Note: the PDK is modified. The flow below ran on ASAP7 with modified .lib files, in which the cells' delays, pin capacitances and power were randomly rescaled. The results are therefore not those of the original ASAP7. The other PDK files (.lef, .gds, wire RC) are unchanged.

$ cat src/rtl/bpfvm_verdict_queue.sv
// Verdict FIFO between the BPF CPU controller and the packet forwarder.
// Optional statistics counters are built only when VERDICT_STATS_EN is defined.
module bpfvm_verdict_queue #(
  parameter int DEPTH     = 4,
  parameter int LEN_WIDTH = 16,
  parameter int CNT_WIDTH = 32
) (
  input  logic                 clk,
  input  logic                 rst,
  input  logic                 accept,
  input  logic                 reject,
  input  logic [LEN_WIDTH-1:0] byte_len,
  output logic                 verdict_full,
  output logic                 cpu_done,
  output logic                 out_valid,
  input  logic                 out_ready,
  output logic                 out_accept,
  output logic [LEN_WIDTH-1:0] out_len,
  output logic                 proto_err,
  output logic [CNT_WIDTH-1:0] accept_count,
  output logic [CNT_WIDTH-1:0] reject_count,
  output logic [CNT_WIDTH-1:0] drop_count
);

  localparam int AW = $clog2(DEPTH);
  localparam int EW = LEN_WIDTH + 1;

  logic [EW-1:0] mem [DEPTH];
  logic [AW-1:0] wr_ptr_reg, rd_ptr_reg;
  logic [AW:0]   count_reg, count_next;
  logic          full_reg, done_reg, err_reg;
  logic          verdict_event, verdict_value, push, pop, drop;

  always_comb begin
    verdict_event = accept | reject;
    verdict_value = ~reject;
    pop           = out_valid & out_ready;
    push          = verdict_event & (~full_reg | pop);
    drop          = verdict_event & full_reg & ~pop;
    count_next    = count_reg;
    if (push && !pop)
      count_next = count_reg + (AW+1)'(1);
    else if (!push && pop)
      count_next = count_reg - (AW+1)'(1);
  end

  // Storage carries no reset; outputs are masked by out_valid instead.
  always_ff @(posedge clk) begin
    if (push)
      mem[wr_ptr_reg] <= {verdict_value, byte_len};
  end

  always_ff @(posedge clk) begin
    if (!rst) begin
      wr_ptr_reg <= '0;
      rd_ptr_reg <= '0;
      count_reg  <= '0;
      full_reg   <= 1'b0;
      done_reg   <= 1'b0;
      err_reg    <= 1'b0;
    end else begin
      if (push)
        wr_ptr_reg <= wr_ptr_reg + AW'(1);
      if (pop)
        rd_ptr_reg <= rd_ptr_reg + AW'(1);
      count_reg <= count_next;
      full_reg  <= (count_next == (AW+1)'(DEPTH));
      done_reg  <= push;
      if (drop || (accept && reject))
        err_reg <= 1'b1;
    end
  end

  assign verdict_full = full_reg;
  assign cpu_done     = done_reg;
  assign proto_err    = err_reg;
  assign out_valid    = (count_reg != '0);
  assign out_accept   = out_valid & mem[rd_ptr_reg][EW-1];
  assign out_len      = out_valid ? mem[rd_ptr_reg][LEN_WIDTH-1:0] : '0;

`ifdef VERDICT_STATS_EN
  logic [CNT_WIDTH-1:0] acc_cnt_reg, rej_cnt_reg, drop_cnt_reg;

  always_ff @(posedge clk) begin
    if (!rst) begin
      acc_cnt_reg  <= '0;
      rej_cnt_reg  <= '0;
      drop_cnt_reg <= '0;
    end else begin
      if (push && verdict_value)
        acc_cnt_reg <= acc_cnt_reg + CNT_WIDTH'(1);
      if (push && !verdict_value)
        rej_cnt_reg <= rej_cnt_reg + CNT_WIDTH'(1);
      if (drop)
        drop_cnt_reg <= drop_cnt_reg + CNT_WIDTH'(1);
    end
  end

  assign accept_count = acc_cnt_reg;
  assign reject_count = rej_cnt_reg;
  assign drop_count   = drop_cnt_reg;
`else
  assign accept_count = '0;
  assign reject_count = '0;
  assign drop_count   = '0;
`endif

endmodule

$ cat config.mk
export PLATFORM = asap7
export DESIGN_NAME = bpfvm_verdict_queue
export DESIGN_NICKNAME = d
export VERILOG_FILES = /design/src/rtl/bpfvm_verdict_queue.sv
export SDC_FILE = /design/constraint.sdc
export NUM_CORES = 1
export LEC_CHECK = 0
export BC_NLDM_LIB_FILES = /design/modified/asap7sc7p5t_AO_RVT_FF_nldm_211120.lib /design/modified/asap7sc7p5t_INVBUF_RVT_FF_nldm_220122.lib /design/modified/asap7sc7p5t_OA_RVT_FF_nldm_211120.lib /design/modified/asap7sc7p5t_SIMPLE_RVT_FF_nldm_211120.lib /design/modified/asap7sc7p5t_SEQ_RVT_FF_nldm_220123.lib
export BUFFER_PORTS_ARGS = -buffer_cell BUFx4_ASAP7_75t_R
export CAP_MARGIN = 0
export CORE_UTILIZATION = 45
export CORNER = BC
export CTS_CLUSTER_DIAMETER = 30
export DETAILED_ROUTE_END_ITERATION = 10
export PLACE_DENSITY_LB_ADDON = 0.25
export SYNTH_ARGS = -nofsm -noshare
export SYNTH_HDL_FRONTEND = slang
export SYNTH_SLANG_ARGS = --single-unit
$ cat constraint.sdc
# times in ps, capacitances in fF
create_clock -name clk -period 440 [get_ports clk]
set_clock_uncertainty 10 [all_clocks]
set_input_delay 44 -clock clk [delete_from_list [all_inputs] [get_ports clk]]
set_output_delay 44 -clock clk [all_outputs]
set_load 10 [all_outputs]
$ cat asap7_excerpts/config.mk
# Some lines of asap7/config.mk
# The design's config.mk overrides what is set with ?=.
export DONT_USE_CELLS          = *x1p*_ASAP7* *xp*_ASAP7*
export DONT_USE_CELLS          += SDF* ICG*
export IO_PLACER_H             ?= M4
export IO_PLACER_V             ?= M5
export PLACE_DENSITY ?= 0.60
export MIN_ROUTING_LAYER       ?= M2
export MIN_CLK_ROUTING_LAYER   ?= M4
export MAX_ROUTING_LAYER       ?= M7
$ cat asap7_excerpts/tech.lef
# Some lines of asap7/lef/asap7_tech_1x_201209.lef
LAYER M1
  TYPE ROUTING ;
  DIRECTION VERTICAL ;
  PITCH 0.036 ;
  WIDTH 0.018 ;
END M1
LAYER M2
  TYPE ROUTING ;
  DIRECTION HORIZONTAL ;
  WIDTH 0.018 ;
  PITCH 0.045 0.036 ;
END M2
LAYER M3
  TYPE ROUTING ;
  DIRECTION VERTICAL ;
  PITCH 0.036 ;
  WIDTH 0.018 ;
END M3
LAYER M4
  TYPE ROUTING ;
  DIRECTION HORIZONTAL ;
  PITCH 0.048 ;
  WIDTH 0.024 ;
END M4
LAYER M5
  TYPE ROUTING ;
  DIRECTION VERTICAL ;
  PITCH 0.048 ;
  WIDTH 0.024 ;
END M5
LAYER M6
  TYPE ROUTING ;
  DIRECTION HORIZONTAL ;
  PITCH 0.064 ;
  WIDTH 0.032 ;
END M6
LAYER M7
  TYPE ROUTING ;
  DIRECTION VERTICAL ;
  PITCH 0.064 ;
  WIDTH 0.032 ;
  TYPE ROUTING ;
  DIRECTION VERTICAL ;
END M7
# Some lines of asap7/lef/asap7sc7p5t_28_R_1x_220121a.lef
SITE asap7sc7p5t
  CLASS CORE ;
  SIZE 0.054 BY 0.270 ;
END asap7sc7p5t
$ cat asap7_excerpts/setRC.tcl
# Some lines of asap7/setRC.tcl
# Resistance in kohm and capacitance in fF, per um of wire. Final timing uses extracted values instead.
set_layer_rc -layer M2 -resistance 4.62311E-02 -capacitance 1.84542E-01
set_layer_rc -layer M3 -resistance 3.63251E-02 -capacitance 1.53955E-01
set_layer_rc -layer M4 -resistance 2.03083E-02 -capacitance 1.89434E-01
set_layer_rc -layer M5 -resistance 1.93005E-02 -capacitance 1.71593E-01
set_layer_rc -layer M6 -resistance 1.18619E-02 -capacitance 1.76146E-01
set_layer_rc -layer M7 -resistance 1.25311E-02 -capacitance 1.47030E-01
set_wire_rc -signal -resistance 3.23151E-02 -capacitance 1.73323E-01
set_wire_rc -clock -resistance 5.13971E-02 -capacitance 1.44549E-01
$ cat asap7_excerpts/modified/cells.lib
/* modified .lib: these are not the original PDK's values */
/* Excerpt of the modified library that the flow read. It holds, for a selection of cell families,
   the type with the most total area after synthesis of run 1. Some cells of the worst setup path
   after layout of run 1 are included. Delay tables are given for some arcs of that path, cut to the
   rows and columns near its slews and loads. Of an arc's conditions, only those that set its delay
   on the path are kept. The other tables are samples, cut to their first index points. All files
   have the units and conditions of the first. Other cells, attributes and tables are omitted. */
/* /design/modified/asap7sc7p5t_AO_RVT_FF_nldm_211120.lib (modified) */
library (asap7sc7p5t_AO_RVT_FF_nldm_211120) {
  delay_model : table_lookup;
  capacitive_load_unit (1,ff);
  leakage_power_unit : "1pW";
  time_unit : "1ps";
  voltage_unit : "1V";
  nom_voltage : 0.77;
  lu_table_template (delay_template_7x7_x1) {
    variable_1 : input_net_transition;
    variable_2 : total_output_net_capacitance;
  }
  cell (AO21x1_ASAP7_75t_R) {
    area : 0.08748;
    leakage_power () {
      value : 196.016;
    }
    pin (Y) {
      direction : output;
      function : "(A1 * A2) + (B)";
      max_capacitance : 46.08;
      timing () {
        related_pin : "A1";
        timing_sense : positive_unate;
        timing_type : combinational;
        cell_rise (delay_template_7x7_x1) {
          index_1 ("5, 10");
          index_2 ("0.72, 1.44, 2.88");
          values ( \
            "13.413, 15.8874, 20.3195", \
            "14.3681, 16.8465, 21.2727" \
          );
        }
      }
    }
    pin (A1) {
      direction : input;
      capacitance : 0.849411;
    }
    pin (A2) {
      direction : input;
      capacitance : 0.868817;
    }
    pin (B) {
      direction : input;
      capacitance : 0.869214;
    }
  }
}
/* /design/modified/asap7sc7p5t_INVBUF_RVT_FF_nldm_220122.lib (modified) */
library (asap7sc7p5t_INVBUF_RVT_FF_nldm_211120) {
  lu_table_template (delay_template_7x7_x1) {
    variable_1 : input_net_transition;
    variable_2 : total_output_net_capacitance;
  }
  power_lut_template (power_template_7x7_x1) {
    variable_1 : input_transition_time;
    variable_2 : total_output_net_capacitance;
  }
  cell (BUFx2_ASAP7_75t_R) {
    area : 0.0729;
    leakage_power () {
      value : 144.384;
    }
    pin (Y) {
      direction : output;
      function : "A";
      max_capacitance : 92.16;
      internal_power () {
        related_pin : "A";
        rise_power (power_template_7x7_x1) {
          index_1 ("5, 10");
          index_2 ("1.44, 2.88");
          values ( \
            "0.288393, 0.301554", \
            "0.279761, 0.29122" \
          );
        }
      }
    }
    pin (A) {
      direction : input;
      capacitance : 0.698221;
    }
  }
  cell (BUFx4_ASAP7_75t_R) {
    area : 0.10206;
    pin (Y) {
      direction : output;
      function : "A";
      max_capacitance : 184.32;
      timing () {
        related_pin : "A";
        timing_sense : positive_unate;
        timing_type : combinational;
        cell_rise (delay_template_7x7_x1) {
          index_1 ("5, 10, 20");
          index_2 ("5.76, 11.52");
          values ( \
            "36.0659, 43.9376", \
            "38.8922, 46.8349", \
            "44.1954, 52.0445" \
          );
        }
      }
    }
    pin (A) {
      direction : input;
      capacitance : 0.704179;
    }
  }
  cell (BUFx6f_ASAP7_75t_R) {
    area : 0.1458;
    pin (Y) {
      direction : output;
      function : "A";
      max_capacitance : 184.32;
      timing () {
        related_pin : "A";
        timing_sense : positive_unate;
        timing_type : combinational;
        cell_fall (delay_template_7x7_x1) {
          index_1 ("40, 80");
          index_2 ("11.52, 23.04");
          values ( \
            "44.4955, 53.165", \
            "55.9708, 64.9436" \
          );
        }
      }
    }
    pin (A) {
      direction : input;
      capacitance : 1.61312;
    }
  }
  cell (INVx1_ASAP7_75t_R) {
    area : 0.04374;
    leakage_power () {
      value : 55.7737;
    }
    pin (Y) {
      direction : output;
      function : "!A";
      max_capacitance : 46.08;
      timing () {
        related_pin : "A";
        timing_sense : negative_unate;
        timing_type : combinational;
        cell_rise (delay_template_7x7_x1) {
          index_1 ("5, 10, 20");
          index_2 ("0.72, 1.44");
          values ( \
            "5.61139, 7.74504", \
            "7.20825, 9.56193", \
            "9.46811, 12.5945" \
          );
        }
      }
    }
    pin (A) {
      direction : input;
      capacitance : 0.738413;
    }
  }
}
/* /design/modified/asap7sc7p5t_OA_RVT_FF_nldm_211120.lib (modified) */
library (asap7sc7p5t_OA_RVT_FF_nldm_211120) {
  lu_table_template (delay_template_7x7_x1) {
    variable_1 : input_net_transition;
    variable_2 : total_output_net_capacitance;
  }
  power_lut_template (power_template_7x7_x1) {
    variable_1 : input_transition_time;
    variable_2 : total_output_net_capacitance;
  }
  cell (OA211x2_ASAP7_75t_R) {
    area : 0.11664;
    leakage_power () {
      value : 159.311;
    }
    pin (Y) {
      direction : output;
      function : "(A1 * B * C) + (A2 * B * C)";
      max_capacitance : 92.16;
      timing () {
        related_pin : "B";
        timing_sense : positive_unate;
        timing_type : combinational;
        when : "(A1 * !A2 * C)";
        cell_rise (delay_template_7x7_x1) {
          index_1 ("10, 20, 40, 80");
          index_2 ("1.44, 2.88, 5.76");
          values ( \
            "28.1463, 31.9959, 38.3994", \
            "31.0073, 34.8576, 41.2558", \
            "35.4839, 39.3669, 45.8496", \
            "41.772, 45.7846, 52.3425" \
          );
        }
      }
      internal_power () {
        related_pin : "C";
        when : "(!A1 * A2 * B)";
        rise_power (power_template_7x7_x1) {
          index_1 ("5, 10, 20");
          index_2 ("1.44, 2.88");
          values ( \
            "0.307176, 0.315206", \
            "0.304328, 0.312086", \
            "0.300792, 0.307346" \
          );
        }
      }
    }
    pin (A1) {
      direction : input;
      capacitance : 0.633164;
    }
    pin (A2) {
      direction : input;
      capacitance : 0.66739;
    }
    pin (B) {
      direction : input;
      capacitance : 0.51131;
    }
    pin (C) {
      direction : input;
      capacitance : 0.523295;
    }
  }
  cell (OA21x2_ASAP7_75t_R) {
    area : 0.10206;
    pin (Y) {
      direction : output;
      function : "(A1 * B) + (A2 * B)";
      max_capacitance : 92.16;
      timing () {
        related_pin : "A2";
        timing_sense : positive_unate;
        timing_type : combinational;
        cell_rise (delay_template_7x7_x1) {
          index_1 ("5, 10, 20, 40");
          index_2 ("1.44, 2.88");
          values ( \
            "20.3872, 23.79", \
            "22.2341, 25.6363", \
            "25.8872, 29.2806", \
            "30.8851, 34.3671" \
          );
        }
      }
    }
    pin (A1) {
      direction : input;
      capacitance : 0.723478;
    }
    pin (A2) {
      direction : input;
      capacitance : 0.758733;
    }
    pin (B) {
      direction : input;
      capacitance : 0.744496;
    }
  }
}
/* /design/modified/asap7sc7p5t_SIMPLE_RVT_FF_nldm_211120.lib (modified) */
library (asap7sc7p5t_SIMPLE_RVT_FF_nldm_250407) {
  lu_table_template (delay_template_7x7) {
    variable_1 : input_net_transition;
    variable_2 : total_output_net_capacitance;
  }
  cell (AND3x1_ASAP7_75t_R) {
    area : 0.08748;
    cell_leakage_power : 92.2097;
    leakage_power () {
      value : 92.2097;
    }
    pin (Y) {
      direction : output;
      function : "(A * B * C)";
      max_capacitance : 46.08;
      timing () {
        related_pin : "A";
        timing_sense : positive_unate;
        timing_type : combinational;
        cell_rise (delay_template_7x7) {
          index_1 ("5, 10");
          index_2 ("0.72, 1.44, 2.88");
          values ( \
            "28.7016, 33.3663, 41.3316", \
            "30.9897, 35.6285, 43.5815" \
          );
        }
      }
    }
    pin (A) {
      direction : input;
      capacitance : 0.940784;
    }
    pin (B) {
      direction : input;
      capacitance : 0.881924;
    }
    pin (C) {
      direction : input;
      capacitance : 0.9294;
    }
  }
  cell (MAJx2_ASAP7_75t_R) {
    area : 0.13122;
    cell_leakage_power : 173.422;
    leakage_power () {
      value : 173.422;
    }
    pin (Y) {
      direction : output;
      function : "(A * B) + (A * C) + (B * C)";
      max_capacitance : 92.16;
      timing () {
        related_pin : "A";
        timing_sense : positive_unate;
        timing_type : combinational;
        cell_rise (delay_template_7x7) {
          index_1 ("5, 10, 20");
          index_2 ("1.44, 2.88");
          values ( \
            "16.7458, 19.3366", \
            "18.2012, 20.788", \
            "21.0802, 23.6593" \
          );
        }
      }
    }
    pin (A) {
      direction : input;
      capacitance : 0.778905;
    }
    pin (B) {
      direction : input;
      capacitance : 1.47583;
    }
    pin (C) {
      direction : input;
      capacitance : 1.27093;
    }
  }
  cell (NAND2x1_ASAP7_75t_R) {
    area : 0.08748;
    cell_leakage_power : 102.232;
    leakage_power () {
      value : 102.232;
    }
    pin (Y) {
      direction : output;
      function : "(!A) + (!B)";
      max_capacitance : 46.08;
      timing () {
        related_pin : "B";
        timing_sense : negative_unate;
        timing_type : combinational;
        cell_rise (delay_template_7x7) {
          index_1 ("40, 80");
          index_2 ("0.72, 1.44");
          values ( \
            "25.1931, 32.1111", \
            "34.4917, 43.6008" \
          );
        }
      }
    }
    pin (A) {
      direction : input;
      capacitance : 1.52136;
    }
    pin (B) {
      direction : input;
      capacitance : 1.52358;
    }
  }
  cell (NOR2x1_ASAP7_75t_R) {
    area : 0.08748;
    cell_leakage_power : 77.5252;
    leakage_power () {
      value : 77.5252;
    }
    pin (Y) {
      direction : output;
      function : "(!A * !B)";
      max_capacitance : 46.08;
      timing () {
        related_pin : "A";
        timing_sense : negative_unate;
        timing_type : combinational;
        cell_rise (delay_template_7x7) {
          index_1 ("5, 10, 20");
          index_2 ("0.72, 1.44");
          values ( \
            "9.74749, 12.4614", \
            "11.4984, 14.2988", \
            "13.754, 17.093" \
          );
        }
      }
    }
    pin (A) {
      direction : input;
      capacitance : 1.13302;
    }
    pin (B) {
      direction : input;
      capacitance : 1.14836;
    }
  }
  cell (OR3x1_ASAP7_75t_R) {
    area : 0.08748;
    cell_leakage_power : 103.386;
    leakage_power () {
      value : 103.386;
    }
    pin (Y) {
      direction : output;
      function : "(A) + (B) + (C)";
      max_capacitance : 46.08;
      timing () {
        related_pin : "A";
        timing_sense : positive_unate;
        timing_type : combinational;
        cell_rise (delay_template_7x7) {
          index_1 ("5, 10, 20");
          index_2 ("0.72, 1.44");
          values ( \
            "13.78, 16.6512", \
            "15.7212, 18.5961", \
            "18.3728, 21.289" \
          );
        }
      }
    }
    pin (A) {
      direction : input;
      capacitance : 0.980543;
    }
    pin (B) {
      direction : input;
      capacitance : 0.919781;
    }
    pin (C) {
      direction : input;
      capacitance : 0.969402;
    }
  }
  cell (TIELOx1_ASAP7_75t_R) {
    area : 0.04374;
    cell_leakage_power : 2.76148;
    leakage_power () {
      value : 2.76148;
    }
    pin (L) {
      direction : output;
      function : "0";
    }
  }
  cell (XNOR2x2_ASAP7_75t_R) {
    area : 0.16038;
    cell_leakage_power : 220.742;
    leakage_power () {
      value : 220.742;
    }
    pin (Y) {
      direction : output;
      function : "(A * B) + (!A * !B)";
      max_capacitance : 92.16;
      timing () {
        related_pin : "A";
        timing_sense : non_unate;
        timing_type : combinational;
        cell_rise (delay_template_7x7) {
          index_1 ("5, 10, 20");
          index_2 ("1.44, 2.88, 5.76");
          values ( \
            "36.7015, 40.7148, 47.9201", \
            "38.7465, 42.7694, 49.9675", \
            "42.3258, 46.3436, 53.5602" \
          );
        }
      }
    }
    pin (A) {
      direction : input;
      capacitance : 1.59089;
    }
    pin (B) {
      direction : input;
      capacitance : 1.49108;
    }
  }
}
/* /design/modified/asap7sc7p5t_SEQ_RVT_FF_nldm_220123.lib (modified) */
library (asap7sc7p5t_SEQ_RVT_FF_nldm_220123) {
  lu_table_template (delay_template_7x7) {
    variable_1 : input_net_transition;
    variable_2 : total_output_net_capacitance;
  }
  power_lut_template (passive_power_template_7x1) {
    variable_1 : input_transition_time;
  }
  cell (DFFHQNx1_ASAP7_75t_R) {
    area : 0.2916;
    leakage_power () {
      value : 286.326;
    }
    pin (QN) {
      direction : output;
      function : "IQN";
      max_capacitance : 46.08;
    }
    pin (CLK) {
      direction : input;
      capacitance : 0.52201;
      internal_power () {
        when : "(!D * !QN)";
        fall_power (passive_power_template_7x1) {
          index_1 ("5, 10, 20");
          values ( \
            "1.1606, 1.15123, 1.1429" \
          );
        }
      }
    }
    pin (D) {
      direction : input;
      capacitance : 0.62135;
    }
    ff (IQN,IQNN) {
      clocked_on : "CLK";
      next_state : "!D";
    }
  }
  cell (DFFHQNx3_ASAP7_75t_R) {
    area : 0.32076;
    pin (QN) {
      direction : output;
      function : "IQN";
      max_capacitance : 92.16;
      timing () {
        related_pin : "CLK";
        timing_sense : non_unate;
        timing_type : rising_edge;
        cell_fall (delay_template_7x7) {
          index_1 ("20, 40, 80");
          index_2 ("23.04, 46.08");
          values ( \
            "78.9652, 99.59", \
            "82.8752, 103.493", \
            "88.0264, 108.651" \
          );
        }
      }
    }
    pin (CLK) {
      direction : input;
      capacitance : 0.522174;
    }
    pin (D) {
      direction : input;
      capacitance : 0.621641;
    }
    ff (IQN,IQNN) {
      clocked_on : "CLK";
      next_state : "!D";
    }
  }
}
# results with the modified .lib
# The excerpt's cells in the synthesized netlist of run 1
[synth_cells_by_type]
columns = ["lib_cell", "count", "total_area_um2"]
rows = [
  ["DFFHQNx1", 80, 23.328],
  ["BUFx2", 119, 8.675],
  ["OA211x2", 38, 4.432],
  ["AO21x1", 48, 4.199],
  ["NAND2x1", 37, 3.237],
  ["NOR2x1", 37, 3.237],
  ["AND3x1", 36, 3.149],
  ["INVx1", 61, 2.668],
  ["OA21x2", 26, 2.654],
  ["OR3x1", 6, 0.525],
  ["BUFx6f", 3, 0.437],
  ["XNOR2x2", 1, 0.160],
  ["MAJx2", 1, 0.131],
  ["TIELOx1", 1, 0.044],
  ["types not in the excerpt (15)", 50, 5.657],
  ["all cells", 544, 62.534],
]

# Worst setup path after layout of run 1, arc by arc
# Extracted parasitics: loads include the wires, and delays are computed at the effective capacitance, not at the whole load.
[layout_path_start]
path_kind = "reg2out"
launch_clock_arrival_ps = 89.7
[layout_path_arcs]
columns = ["lib_cell", "pins", "edge_in_out", "input_wire_delay_ps", "input_slew_ps", "load_cap_fF", "cell_delay_ps"]
rows = [
  ["DFFHQNx3", "CLK->QN", "rise->fall", 0.0, 31.1, 28.67, 84.3],
  ["BUFx6f", "A->Y", "fall->fall", 0.9, 69.4, 21.24, 56.1],
  ["NAND2x1", "B->Y", "fall->rise", 9.3, 53.6, 0.74, 28.6],
  ["OA211x2", "B->Y", "rise->rise", 0.1, 31.0, 0.87, 31.9],
  ["OA21x2", "A2->Y", "rise->rise", 0.1, 12.9, 0.98, 22.2],
  ["BUFx4", "A->Y", "rise->rise", 0.1, 10.7, 10.23, 44.8],
]
[layout_capture]
t_arrival_ps = 369.2
t_required_ps = 386.0
setup_slack_ps = 16.8

# results with the modified .lib
==> impl_metrics.ini, run 1 <==
[timing]
rsz0062_at_grt = no
setup_tns_ps = 0
finalSetupViolCount = 0
slew_headroom_pct = 43.1
final_hold_viol_count = 0
min_period_over_period_pct = 96.2
drv_slew = 0
period_minus_slack_ps = 423
clock.fmax_mhz = 2360
worst_pin_slew_ps = 182

[logic_synthesis]
synth_seq_area_share_pct = 37.3
yosys_warnings = 1
synth_simple_gate_area_share_pct = 18.4
syn-mean-instance-area_um2 = 0.115
synth-xor-area-share_pct = 0.513
synthAdderAreaFrac_pct = 0.210
synthArstFlopShare_pct = 0
synth_cell_types = 29
synthTopCellsByArea = DFFHQNx1 (37%), BUFx2 (14%), OA211x2 (7.1%), AO21x1 (6.7%), NAND2x1 (5.2%)
yosysTopAreaCell = DFFHQNx1
synth_compound_area_share_pct = 22.7
synthesis.instances = 544
synth_comb_area_leader = compound AO/OA/AOI/OAI gates
syn_area_um2 = 62.5
synth_seq_cells = 80
ys.flop_type = DFFHQNx1
yosysTopAreaCellShare_pct = 37.3

[min_path]
hold_class = in2reg
min_from = byte_len[5]

[drt]
wirelength_um = 1140
wire_per_inst_um = 1.65
drt_iter0_markers = 61
via_per_inst = 5.97
vias = 4115
dr.pass1.iters = 4
postRouteAntennaNets = 0
post-route-drc-count = 0

[floorplanning]
fp.coreArea_um2 = 136
io_pins = 138
die_h_um = 13.8
die_area_um2 = 190
initial_core_util_pct = 46.0
die_x_um = 13.8
num_rows = 43

[job]
maxCapViolations = 0

[clocking]
cts_sinks = 80
cts_tree = built
insertion_delay_ps = 91
cts_buffer_depth = 2
root_buffer = BUFx4
cts_setup_buffers = 0
numCtsBuffers = 9
clkTransAtPathRegs_ps = 32
cts-htree-levels = 3

[setup_path]
crit_path_max_fanout = 22
rr_startpoint = count_reg[0]
worstSetupPathType = reg2out
cpMaxStageDelayCell = DFFHQNx3
critical-path-max-stage-delay_ps = 84
crit_arrival_ps = 369
critPathCaptureType = primary output
worstPathRequired_ps = 386
crit_path_cell_trace = BUFx6f, NAND2x1, OA211x2, OA21x2, BUFx4
cp-start-kind = register

[pwr]
power_mw = 1.42
peakVddDrop_mv = 5.74
power.share.switching_pct = 29.0
intPower_mw = 1.01
power.density_nw_per_um2 = 20900
pwr-share-comb_pct = 33.5
p_clk_share_pct = 15.1
seqPwrFrac_pct = 51.5
power.leakage_nw = 67.8
switchingPower_mw = 0.413

[final_layout]
syn_to_final_growth_pct = 8.86
num-fill-cells = 783
largest_reg_flops = 68
finalCoreUtilization_pct = 50.0
num-nets-final = 619
drive_gt1_share_pct = 31.7
multi_input_area_um2 = 26.2
diodes = 0
regArea_um2 = 23.4

[placed_design]
dp_hpwl_um = 807
io_buffers = 41
gp_congestion = 0.508

[grt]
grt_pass1_vias = 3941
grt_max_degree = 35
grtUsageTotal_pct = 7.36
grt_pass1_wl_um = 1820
grt_remaining_overflow = 0

[status]
outcome = finished clean
critical path: cells and delay by family (launching register included):
family | cells | cell delay [ps]
buffers and inverters | 2 | 101
DFF | 1 | 84
AOI/OAI and AO/OA | 2 | 54
and+or+nand+nor | 1 | 29
final cells by class:
cell class / instances / area share (%)
clock buffer: 15 / 2.51
clock inverter: 1 / 0.107
inverter: 63 / 4.16
multi-input combinational: 270 / 38.5
sequential: 80 / 34.3
tap: 86 / 3.68
tie: 96 / 6.17
timing repair buffer: 78 / 10.6
metal layers:
metal	routed length, µm	share of wire [%]	vias up	global-route usage, %
M3	539	47	227	14.4
M6	0	0	0	0
M2	446	39	2113	15.5
M7	0	0	-	0
M5	53	4.6	0	2.38
M4	100	8.8	88	3.77
M1	-	-	1687	-
worst paths after layout:
check | slack, ps | to | cells past startpoint
hold reg to reg | 31 | mem[2][16] | 1
setup / recovery | 17 | out_len[0] | 5
setup reg to reg | 40 | mem[1][12] | 5
hold / removal | 4 | mem[3][5] | 3
layout by cell type, fill, tap and decap left out, drive strengths merged:
master  netlist  final
AO21         66     66
TIELO         1     96
AOI21         5      5
OA211        38     38
XOR2          1      1
MAJ           1      1
OR3           6      6
AND4          3      3
AND2          4      4
NOR2         37     37
OR5           1      1
OA21         26     26
DFFHQN       80     80
INV          63     64
XNOR2         1      1
OAI21         3      3
NAND2        39     39
BUF         130     93
OA22          1      1
AND5          1      1
AND3         37     37
Yosys cell counts, types with 2 or more instances:
master	count
INVx1	61
AO21x2	18
OAI21x1	3
NOR2x1	37
BUFx6f	3
AND2x2	4
NAND2x1	37
AOI21x1	5
BUFx3	6
DFFHQNx1	80
NAND2x2	2
OA21x2	26
AND4x1	3
BUFx12f	2
AO21x1	48
OR3x1	6
AND3x1	36
BUFx2	119
OA211x2	38
power by group through the flow:
stage / clock network [mW] / registers, mW / logic (mW)
floorplan: 0 / 0.740 / 0.454
global placement: 0 / 0.750 / 0.466
detailed placement: 0 / 0.751 / 0.468
CTS: 0.218 / 0.733 / 0.474
global route: 0.225 / 0.738 / 0.495
finish: 0.215 / 0.733 / 0.476
per-stage QoR:
| step | hold WS, ps | setup WS, ps | area [µm²] | instances |
|---|---|---|---|---|
| detailed placement | 29.3 | 48.3 | 64.0 | 643 |
| global placement | 28.8 | 54.3 | 64.0 | 643 |
| global route | 0.252 | 7.39 | 68.1 | 689 |
| floorplan | 27.7 | 86.2 | 66.7 | 639 |
| CTS | 0.00198 | 0.00605 | 67.1 | 677 |
| finish | 3.86 | 16.8 | 68.1 | 689 |
what timing repair did:
item,in CTS,in global routing
hold buffers,18,12
gates resized for setup,0,3
endpoints found under the setup margin,0,17
hold endpoints to repair,48,22
cell families (layout without fill, tap and decap cells):
group | Yosys count | after routing
compound gates | 139 | 139
other cells | 1 | 96
simple gates | 128 | 128
fa+ha+maj | 1 | 1
buf+inv | 193 | 157
flops | 80 | 80
xor+xnor | 2 | 2
Power figures use the tool's default switching activity.
==> run 2: changes to the inputs <==
--- a/config.mk
+++ b/config.mk
@@ -8,7 +8,9 @@
 export BC_NLDM_LIB_FILES = /design/modified/asap7sc7p5t_AO_RVT_FF_nldm_211120.lib /design/modified/asap7sc7p5t_INVBUF_RVT_FF_nldm_220122.lib /design/modified/asap7sc7p5t_OA_RVT_FF_nldm_211120.lib /design/modified/asap7sc7p5t_SIMPLE_RVT_FF_nldm_211120.lib /design/modified/asap7sc7p5t_SEQ_RVT_FF_nldm_220123.lib
 export BUFFER_PORTS_ARGS = -buffer_cell BUFx4_ASAP7_75t_R
 export CAP_MARGIN = 0
-export CORE_UTILIZATION = 45
+export CELL_PAD_IN_SITES_DETAIL_PLACEMENT = 1
+export CELL_PAD_IN_SITES_GLOBAL_PLACEMENT = 2
+export CORE_UTILIZATION = 32
 export CORNER = BC
 export CTS_CLUSTER_DIAMETER = 30
 export DETAILED_ROUTE_END_ITERATION = 10
# results with the modified .lib
==> run 2 against run 1 <==
  * Die area increased by 34%
  * Power decreased by 0.96%
  * Register-to-register slack got worse by 12 ps
  * Core utilization decreased by 14 points
  * Flip-flop and latch count unchanged
  * Global-route usage decreased by 1.4 points
  * Largest cell class unchanged
==> impl_metrics.ini, run 2 (same netlist as run 1, synthesis figures left out) <==
[setup_path]
worstSetupPathType = reg2out
cp-start-kind = register
critPathCaptureType = primary output
crit_path_max_fanout = 24
crit_arrival_ps = 370
worstPathRequired_ps = 386

[grt]
use_m2_pct = 12.6
grt_max_degree = 36
grt.busiest_layer = M2
grt_pass1_wl_um = 1970
grt_pass1_vias = 4107
grt_use_m3_pct = 11.8
grt_remaining_overflow = 0
m4_usage_pct = 2.74
grtUsageTotal_pct = 6.01

[pwr]
power.density_nw_per_um2 = 20600
peakVddDrop_mv = 3.95
pwr-share-comb_pct = 34.1
power.share.switching_pct = 29.2
power.leakage_nw = 67.4
switchingPower_mw = 0.411
p_clk_share_pct = 14.0
intPower_mw = 0.999
seqPwrFrac_pct = 51.9

[final_layout]
finalCoreUtilization_pct = 35.6
final_common_cell = TIELOx1
diodes = 0
num-nets-final = 620
layout_common_cells = TIELOx1 (96), DFFHQNx1 (79), INVx1 (60), BUFx4 (50), AO21x1 (48)
syn_to_final_growth_pct = 9.35
num-fill-cells = 1224
final_area_um2 = 68.4
finalNonFillerCells = 704
largest_reg_flops = 68
drive_gt1_share_pct = 31.6

[floorplanning]
num_rows = 51
die_x_um = 16.0
io_pins = 138
initial_core_util_pct = 32.6
die_h_um = 16.0
fp.coreArea_um2 = 192
die_area_um2 = 255

[drt]
wl_m4_um = 82
wl_m3_um = 600
wire_per_inst_um = 1.81
wirelength_um = 1270
postRouteAntennaNets = 0
vias = 4068
via_per_inst = 5.78
m2_length_um = 521
post-route-drc-count = 0
drt_iter0_markers = 48
dr.pass1.iters = 2

[placed_design]
dp_cells = 658
io_buffers = 41
gp_congestion = 0.513
dp_hpwl_um = 901
place_area_um2 = 64.4

[timing]
finalSetupViolCount = 0
rsz0062_at_grt = yes
final_hold_viol_count = 0
drv_slew = 0
period_minus_slack_ps = 424
clock.fmax_mhz = 2360
slew_headroom_pct = 41.3
worst_pin_slew_ps = 188
min_period_over_period_pct = 96.3

[clocking]
cts_setup_buffers = 0
insertion_delay_ps = 91
clkTransAtPathRegs_ps = 32
cts_sinks = 80
cts_tree = built
numCtsBuffers = 9
root_buffer = BUFx4
cts-htree-levels = 3
cts_buffer_depth = 2

[status]
outcome = finished clean

[min_path]
hold_class = in2reg

[job]
maxCapViolations = 0
-- run 2: cell types whose count changed in the layout (fill, tap and decap cells not counted) --
cell     change
BUFx3        -4
BUFx2        +2
BUFx4f       +2
BUFx12f      -1
BUFx6f       +1
INVx3        -1
-- run 2: metrics by stage --
stage | hold WS (ps) | setup slack, ps | power (mW) | setup TNS, ps
floorplan | 27.7 | 86.2 | 1.19 | 0
global placement | 30.2 | 39.8 | 1.22 | 0
detailed placement | 29.8 | 32.6 | 1.22 | 0
CTS | 0.259 | 6.91 | 1.42 | 0
global route | 0.0989 | -0.577 | 1.45 | -0.577
finish | 4.99 | 16.3 | 1.41 | 0
-- run 2: final cells by class --
type / count / area [µm²] / share of cell area [%]
tie: 96 / 4.20 / 6.14
sequential: 80 / 23.4 / 34.2
clock buffer: 14 / 1.56 / 2.28
multi-input combinational: 270 / 26.2 / 38.3
tap: 102 / 2.97 / 4.35
timing repair buffer: 79 / 7.28 / 10.6
inverter: 63 / 2.83 / 4.14
-- run 2: repair_timing --
action	4_1_cts	5_1_grt
hold buffers	18	14
endpoints found under the setup margin	17	5
gates resized for setup	2	2
endpoints found under the hold margin	44	25
-- run 2: critical path: stages, from the launching register on --
cell and delay, ps:
DFFHQNx3 87, BUFx6f 60, NAND2x1 25, OA211x2 31, OA21x2 22, BUFx4 45
-- run 2: power groups by stage --
stage	sequential [mW]	clock (mW)	combinational [mW]
final	0.732	0.198	0.481
after global routing	0.738	0.210	0.499
after detailed placement	0.751	0	0.473
after global placement	0.750	0	0.471
after floorplan	0.740	0	0.454
after CTS	0.733	0.203	0.479
-- run 2: path summary, 6_finish.rpt --
check	startpoint	to	slack, ps	cells after the start
worst max-delay path	register	out_len[4]	16	5
worst max register to register	count_reg[0]	mem[2][13]	28	5
worst min-delay path	byte_len[6]	mem[3][6]	5	3
worst min register to register	mem[2][16]	mem[2][16]	32	1
-- run 2: per-layer routing --
metal | share of wire [%] | vias to the layer above
M7 | 0 | -
M1 | - | 1687
M5 | 5.3 | 0
M4 | 6.4 | 80
M6 | 0 | 0
M3 | 47 | 208
M2 | 41 | 2093
==> run 3: changes to the inputs <==
==> constraint.sdc (replaced) <==
# times in ps, capacitances in fF
create_clock -name clk -period 446 [get_ports clk]
set_clock_uncertainty 10 [all_clocks]
set_input_delay 44.6 -clock clk [delete_from_list [all_inputs] [get_ports clk]]
set_output_delay 44.6 -clock clk [all_outputs]
set_load 10 [all_outputs]
# results with the modified .lib
==> run 3 against run 2 <==
  * Hold slack worse by 0.68 ps
  * Register-to-register slack better by 18 ps
  * Non-clock buffer count up 2
  * Combinational power down 1%
  * Setup slack better by 7.1 ps
  * Flip-flop and latch count unchanged
  * Die area unchanged
  * Design area up 0.43%
  * Clock power about the same
  * Sequential power down 1%
  * Critical path depth unchanged
==> impl_metrics.ini, run 3 (same netlist as run 1, synthesis figures left out) <==
[grt]
grt.busiest_layer = M2
grt_max_degree = 36
grtUsageTotal_pct = 6.16
grt_pass1_wl_um = 2030
grt_use_m3_pct = 11.6
grt_pass1_vias = 4139
m4_usage_pct = 3.02
grt_remaining_overflow = 0
use_m2_pct = 13.4

[final_layout]
largest_reg_flops = 68
num-nets-final = 622
final_common_cell = TIELOx1
syn_to_final_growth_pct = 9.82
diodes = 0
finalNonFillerCells = 706
drive_gt1_share_pct = 31.8
multi_input_area_um2 = 26.2
regArea_um2 = 23.4
layout_common_cells = TIELOx1 (96), DFFHQNx1 (79), INVx1 (60), BUFx4 (50), AO21x1 (48)
num-fill-cells = 1225

[clocking]
numCtsBuffers = 9
cts_tree = built
clkTransAtPathRegs_ps = 32
cts_sinks = 80
insertion_delay_ps = 91
cts_buffer_depth = 2
root_buffer = BUFx4
cts-htree-levels = 3

[setup_path]
worstPathRequired_ps = 391
crit_path_max_fanout = 22
r2r_slack_ps = 46
worstSetupPathType = reg2out
cp-start-kind = register
critPathCaptureType = primary output
crit_arrival_ps = 368

[floorplanning]
die_area_um2 = 255
io_pins = 138
num_rows = 51
fp.coreArea_um2 = 192
die_h_um = 16.0
die_x_um = 16.0
initial_core_util_pct = 32.6

[drt]
via_per_inst = 5.96
postRouteAntennaNets = 0
wirelength_um = 1330
dr.pass1.iters = 4
vias = 4209
drt_iter0_markers = 65
post-route-drc-count = 0
wire_per_inst_um = 1.88

[timing]
rsz0062_at_grt = no
slew_headroom_pct = 41.0
drv_slew = 0
worst_pin_slew_ps = 189
finalSetupViolCount = 0
min_period_over_period_pct = 94.8
clock.fmax_mhz = 2370
setup_tns_ps = 0
period_minus_slack_ps = 423
final_hold_viol_count = 0

[pwr]
power.leakage_nw = 68.2
peakVddDrop_mv = 3.44
power.density_nw_per_um2 = 20300

[placed_design]
gp_congestion = 0.520
dp_hpwl_um = 917
io_buffers = 41
dp_cells = 659

[min_path]
hold_class = in2reg

[status]
outcome = finished clean

[job]
maxCapViolations = 0
run 3: cell types whose count changed in the layout (fill, tap and decap cells not counted):
cell	before	now
BUFx4f	2	0
BUFx12f	0	1
BUFx3	1	4
run 3: worst max-delay path, stage by stage (launching register included):
cell and delay (ps):
DFFHQNx3 81, BUFx12f 55, NAND2x1 25, OA211x2 31, OA21x2 23, BUFx4 45
run 3: area by class of cell:
cell class | instances | share of cell area [%]
multi-input cells | 270 | 38.1
flip-flops and latches | 80 | 34.0
repair buffers | 81 | 11.0
tie cells | 96 | 6.11
well taps | 102 | 4.33
inverters | 63 | 4.12
clock buffers | 14 | 2.27
run 3: final timing paths:
kind | endpoint | cells past startpoint | from
hold / removal | mem[3][3] | 3 | byte_len[3]
hold reg to reg | mem[2][16] | 1 | mem[2][16]
setup / recovery | out_len[11] | 5 | register
setup reg to reg | mem[1][9] | 5 | count_reg[0]
run 3: power by group:
part | internal (mW) | switching (mW) | total, mW
Clock | 0.105 | 0.0916 | 0.196
Combinational | 0.226 | 0.249 | 0.475
Sequential | 0.657 | 0.0674 | 0.724
run 3: through the flow:
| stage | cell area (µm²) | util (%) | hold slack (ps) | setup slack [ps] | power, mW |
|---|---|---|---|---|---|
| 4_1_cts | 67.4 | 35.1 | 0.166 | 1.54 | 1.40 |
| 6_report | 68.7 | 35.8 | 4.31 | 23.4 | 1.40 |
| 3_5_place_dp | 64.5 | 33.6 | 29.1 | 50.1 | 1.21 |
| 3_3_place_gp | 64.5 | 33.6 | 29.3 | 57.7 | 1.21 |
| 2_1_floorplan | 66.7 | - | 27.7 | 91.6 | 1.18 |
| 5_1_grt | 68.7 | 35.8 | 0.0498 | 7.43 | 1.43 |
run 3: metal layers:
| metal | share of wire [%] | wire length, µm | up-vias |
|---|---|---|---|
| M5 | 5.4 | 72 | 0 |
| M1 | - | - | 1691 |
| M4 | 7.3 | 97 | 84 |
| M6 | 0 | 0 | 0 |
| M7 | 0 | 0 | - |
| M3 | 46 | 606 | 224 |
| M2 | 41 | 550 | 2210 |
run 3: timing repair:
action / in CTS / in global routing
hold buffers: 18 / 14
setup buffers: 0 / 1
endpoints found under the setup margin: 17 / 6
hold endpoints to repair: 44 / 28
gates resized for setup: 2 / 1
